<file path="src/rtl/o_serdes_mc.sv">
// o_serdes_mc: multi-lane parallel-to-serial output stage with a one-word
// holding buffer, PLL-lock gating and a channel-bond alignment start.
module o_serdes_mc #(
    parameter string       DATA_RATE  = "SDR",
    parameter int unsigned WIDTH      = 4,
    parameter int unsigned NUM_LANES  = 2,
    parameter logic        IDLE_VALUE = 1'b0
) (
    input  logic                                                   CLK_IN,
    input  logic                                                   RST,
    input  logic [NUM_LANES*WIDTH-1:0]                             D,
    input  logic                                                   DATA_VALID,
    output logic                                                   DATA_READY,
    input  logic                                                   OE_IN,
    input  logic                                                   PLL_LOCK,
    input  logic                                                   CHANNEL_BOND_SYNC_IN,
    output logic [NUM_LANES*((DATA_RATE == "DDR") ? 2 : 1)-1:0]    Q,
    output logic                                                   OE_OUT,
    output logic                                                   CHANNEL_BOND_SYNC_OUT,
    output logic                                                   UNDERRUN
);

    localparam int unsigned BPC   = (DATA_RATE == "DDR") ? 2 : 1;
    localparam int unsigned N     = WIDTH / BPC;
    localparam int unsigned CNT_W = (N > 1) ? $clog2(N) : 1;
    localparam int unsigned DW    = NUM_LANES * WIDTH;
    localparam logic [CNT_W-1:0] CNT_LAST  = CNT_W'(N - 1);
    localparam logic [DW-1:0]    IDLE_FILL = {DW{IDLE_VALUE}};

    typedef enum logic [1:0] {
        ST_WAIT_LOCK = 2'd0,
        ST_SYNC      = 2'd1,
        ST_RUN       = 2'd2
    } state_e;

    state_e                         state_q, state_d;
    logic [CNT_W-1:0]               cnt_q, cnt_d;
    logic                           buf_valid_q, buf_valid_d;
    logic [DW-1:0]                  buf_data_q, buf_data_d;
    logic                           buf_oe_q, buf_oe_d;
    logic [NUM_LANES-1:0][WIDTH-1:0] shift_q, shift_d;
    logic                           oe_q, oe_d;
    logic                           sync_out_q, sync_out_d;
    logic                           underrun_q, underrun_d;
    logic                           load_c;
    logic                           accept_c;

    // State register
    always_ff @(posedge CLK_IN or posedge RST) begin
        if (RST) begin
            state_q <= ST_WAIT_LOCK;
        end else begin
            state_q <= state_d;
        end
    end

    // Next-state: lock loss wins from any state, sync strobe only honoured in SYNC
    always_comb begin
        state_d = state_q;
        if (!PLL_LOCK) begin
            state_d = ST_WAIT_LOCK;
        end else begin
            case (state_q)
                ST_WAIT_LOCK: state_d = ST_SYNC;
                ST_SYNC:      if (CHANNEL_BOND_SYNC_IN) state_d = ST_RUN;
                ST_RUN:       state_d = ST_RUN;
                default:      state_d = ST_WAIT_LOCK;
            endcase
        end
    end

    // Output/datapath: handshake, buffer, shifters, slot counter and flags
    always_comb begin
        load_c      = PLL_LOCK &&
                      ((state_q == ST_SYNC && CHANNEL_BOND_SYNC_IN) ||
                       (state_q == ST_RUN  && cnt_q == CNT_LAST));
        DATA_READY  = (state_q != ST_WAIT_LOCK) && (!buf_valid_q || load_c);
        accept_c    = DATA_VALID && DATA_READY;

        cnt_d       = cnt_q;
        buf_valid_d = buf_valid_q;
        buf_data_d  = buf_data_q;
        buf_oe_d    = buf_oe_q;
        shift_d     = shift_q;
        oe_d        = oe_q;
        sync_out_d  = 1'b0;
        underrun_d  = underrun_q;

        if (!PLL_LOCK) begin
            // Lock lost: drop buffered and partially shifted data
            cnt_d       = '0;
            buf_valid_d = 1'b0;
            shift_d     = IDLE_FILL;
            oe_d        = 1'b0;
        end else begin
            if (load_c) begin
                shift_d     = buf_valid_q ? buf_data_q : IDLE_FILL;
                oe_d        = buf_valid_q & buf_oe_q;
                cnt_d       = '0;
                sync_out_d  = 1'b1;
                buf_valid_d = 1'b0;
                if (state_q == ST_RUN && !buf_valid_q) begin
                    underrun_d = 1'b1;
                end
            end else if (state_q == ST_RUN) begin
                cnt_d = cnt_q + CNT_W'(1);
                for (int unsigned l = 0; l < NUM_LANES; l++) begin
                    shift_d[l] = {shift_q[l][WIDTH-BPC-1:0], {BPC{IDLE_VALUE}}};
                end
            end
            // A new word may enter the buffer in the same cycle it is emptied
            if (accept_c) begin
                buf_data_d  = D;
                buf_oe_d    = OE_IN;
                buf_valid_d = 1'b1;
            end
        end
    end

    // Datapath registers
    always_ff @(posedge CLK_IN or posedge RST) begin
        if (RST) begin
            cnt_q       <= '0;
            buf_valid_q <= 1'b0;
            buf_data_q  <= '0;
            buf_oe_q    <= 1'b0;
            shift_q     <= IDLE_FILL;
            oe_q        <= 1'b0;
            sync_out_q  <= 1'b0;
            underrun_q  <= 1'b0;
        end else begin
            cnt_q       <= cnt_d;
            buf_valid_q <= buf_valid_d;
            buf_data_q  <= buf_data_d;
            buf_oe_q    <= buf_oe_d;
            shift_q     <= shift_d;
            oe_q        <= oe_d;
            sync_out_q  <= sync_out_d;
            underrun_q  <= underrun_d;
        end
    end

    // Serial outputs come straight from the top bits of each shifter, MSB first
    for (genvar gl = 0; gl < NUM_LANES; gl++) begin : g_lane
        for (genvar gb = 0; gb < BPC; gb++) begin : g_bit
            assign Q[gl*BPC+gb] = shift_q[gl][WIDTH-1-gb];
        end
    end

    assign OE_OUT                = oe_q;
    assign CHANNEL_BOND_SYNC_OUT = sync_out_q;
    assign UNDERRUN              = underrun_q;

endmodule

</file>
<file path="config.mk">
export PLATFORM = ihp-sg13g2
export DESIGN_NAME = o_serdes_mc
export DESIGN_NICKNAME = d
export VERILOG_FILES = /design/src/rtl/o_serdes_mc.sv
export SDC_FILE = /design/constraint.sdc
export NUM_CORES = 1
export LEC_CHECK = 0
export BUFFER_PORTS_ARGS = -buffer_cell sg13g2_buf_2
export CORE_AREA = 30 30 93 96
export DETAILED_ROUTE_END_ITERATION = 6
export DIE_AREA = 0 0 123 126
export PLACE_DENSITY_LB_ADDON = 0.05
export RECOVER_POWER = 25
export SYNTH_ARGS = -nofsm -noshare
export SYNTH_HDL_FRONTEND = slang
export SYNTH_SLANG_ARGS = --single-unit
export TNS_END_PERCENT = 20
</file>
<file path="constraint.sdc">
create_clock -name CLK_IN -period 1.63 [get_ports CLK_IN]
set_input_delay 0.326 -clock CLK_IN [delete_from_list [all_inputs] [get_ports CLK_IN]]
set_output_delay 0.326 -clock CLK_IN [all_outputs]
set_load 0.03 [all_outputs]
</file>
==> impl_metrics.json <==
{
  "yosys.area.top_type_share_pct": 58.0,
  "drv_fanout": 0,
  "seq_area_frac_synth_pct": 58.0,
  "fp.dieW_um": 123,
  "diodes": 0,
  "setup_viol": 0,
  "globalplace.congestion": 0.491,
  "hold_ws_ns": 0.294,
  "hold_viol_final": 0,
  "yosys_most_used_dff": "dfrbpq_1",
  "drtIter0Drc": 51,
  "antenna_found_initial": 0,
  "crit_arrival_ns": 1.16,
  "cts_buffers": 5,
  "syn_inst": 108,
  "synth.area.top_cells": "dfrbpq_1, mux2_1, a21oi_1",
  "hold_buffers": 0,
  "yosysWarnings": 1,
  "gr-total-overflow": 0,
  "grt.busiest_layer": "Metal2",
  "wl_per_cell_um": 26.3,
  "grtUsagemetal4_pct": 0,
  "die_height_um": 126,
  "port_buffers": 19,
  "slew_headroom_pct": 90.6,
  "crit_required_ns": 1.30,
  "root_buffer": "buf_2",
  "ioPinCount": 20,
  "critPathCaptureType": "primary output",
  "first_pass_iters": 4,
  "drive_above_1_share_pct": 20.3,
  "fin_util_pct": 58.2,
  "status": "completed",
  "cts_tree": "built",
  "viasPerCell": 6.20,
  "clkTransAtPathRegs_ns": 0.08,
  "fin_crit_sh_pct": 91.0,
  "mostFrequentLayoutCells": "dfrbpq_1, buf_2, mux2_1, inv_1",
  "min_period_ns": 1.48,
  "synth_cell_types": 27,
  "max_freq_mhz": 674,
  "startpoint": "state_q[0]",
  "grt.metal2_usage_pct": 8.10,
  "grt_max_degree": 9,
  "crit_slowest_cell": "dfrbpq_1",
  "slowest_delay_ns": 0.24,
  "clk_latency_ns": 0.21,
  "critPathKind": "reg2out",
  "hpwl_um": 2830,
  "grt_pass1_vias": 881,
  "area_growth_syn_to_layout_pct": 10.6,
  "nets": 151,
  "vdd_drop_max_mv": 3.93,
  "start_kind": "register",
  "nWellTaps": 0,
  "reg2reg_from": "state_q[0]",
  "finalWirelength_um": 3630,
  "avgSynthCellArea_um2": 19.5,
  "maxSlewViolCount": 0,
  "dieArea_um2": 15500,
  "cts.sinks": 25,
  "timing.setup.tns_ns": 0,
  "num_rows": 17,
  "yosys.area.top_type": "dfrbpq_1",
  "grt_pass1_wl_um": 5590,
  "p_per_area_nw_per_um2": 565,
  "cp_cell_sequence": "nand2b_1, o21ai_1, nand2_2, a22oi_1, buf_2",
  "cpLargestDelayFamily": "simple AND/OR/NAND/NOR gates",
  "path_max_fanout": 7,
  "grt_use_total_pct": 3.32,
  "worstHoldStart": "UNDERRUN",
  "cts.htree.levels": 2,
  "drc": 0,
  "crit_buf_inv": 1,
  "synth.cell_area_um2": 2110,
  "worstMarginPinSlew_ns": 0.235,
  "cellLeakagePower_nw": 116,
  "skew_ns": 0.00815,
  "rsz0062_at_grt": "no",
  "cap_violations": 0,
  "ant_nets": 0,
  "ctsResizeCount": 0,
  "vias": 856,
  "power_mw": 1.32,
  "core_um2": 4010,
  "synth.net_count": 122,
  "cts_buffer_depth": 2,
  "ys_ff_latch": 25,
  "min_path_type": "reg2reg",
  "initial_core_util_pct": 52.6,
  "grtUsagemetal3_pct": 5.49
}
worst paths after layout:
kind                            cells after the start  slack (ns)            end
max in group asynchronous                           3        0.89  buf_data_q[1]
min in group asynchronous                           2        0.45  buf_data_q[5]
worst min register to register                      1        0.29       UNDERRUN
worst max-delay path                                5        0.15     DATA_READY
worst max register to register                      6        0.27     shift_q[1]
worst min-delay path                                1        0.29       UNDERRUN
registers in the layout (all words and copies together) (netlist names):
signal	flops
UNDERRUN	1
shift_q	6
CHANNEL_BOND_SYNC_OUT	1
buf_valid_q	1
buf_data_q	8
cnt_q	2
Q	2
buf_oe_q	1
OE_OUT	1
state_q	2
cell usage after synthesis (2+ instances only):
cell type / number
a21oi_1: 9
mux2_1: 11
dfrbpq_1: 25
nor2_1: 4
nand4_1: 5
nand3_1: 5
o21ai_1: 4
buf_4: 2
a22oi_1: 5
and2_1: 2
buf_1: 2
nand2_1: 9
or2_1: 3
buf_2: 2
and3_1: 2
inv_1: 7
final cells by class:
cell class,instances,area [um2]
Fill cell,219,1680
Timing Repair Buffer,29,247
Clock inverter,3,16.3
Clock buffer,5,45.4
Inverter,7,38.1
Multi-Input combinational cell,69,762
Sequential cell,25,1220
power by group:
group	internal, mW	switching, mW	total, mW
Sequential	0.939	0.0340	0.973
Clock	0.0673	0.134	0.202
Combinational	0.0735	0.0694	0.143
Total	1.08	0.238	1.32
routing by layer:
| metal | up-vias | wire, um |
|---|---|---|
| Metal5 | - | 0 |
| Metal4 | 0 | 60 |
| Metal3 | 17 | 1650 |
| Metal2 | 383 | 1920 |
| Metal1 | 456 | - |
through the flow:
stage          setup slack [ns]  cells  cell area, um2
5_1_grt                  0.0501    138            2330
4_1_cts                   0.145    138            2330
3_5_place_dp              0.235    129            2260
3_3_place_gp              0.218    129            2260
2_1_floorplan             0.337    108            2110
6_report                  0.147    138            2330
cells by family after synthesis:
| logic type | share of synthesized area (%) |
|---|---|
| XOR/XNOR | 1.38 |
| multiplexers | 9.46 |
| buffers and inverters | 5.85 |
| flip-flops | 58.0 |
| AND/OR/NAND/NOR | 15.1 |
| AO/OA/AOI/OAI | 10.1 |
repair_timing:
item,4_1_cts,5_1_grt
setup endpoints to repair,1,0
hold endpoints to repair,0,0
setup buffers,1,0
No activity file was read; power rests on OpenSTA's default activity.
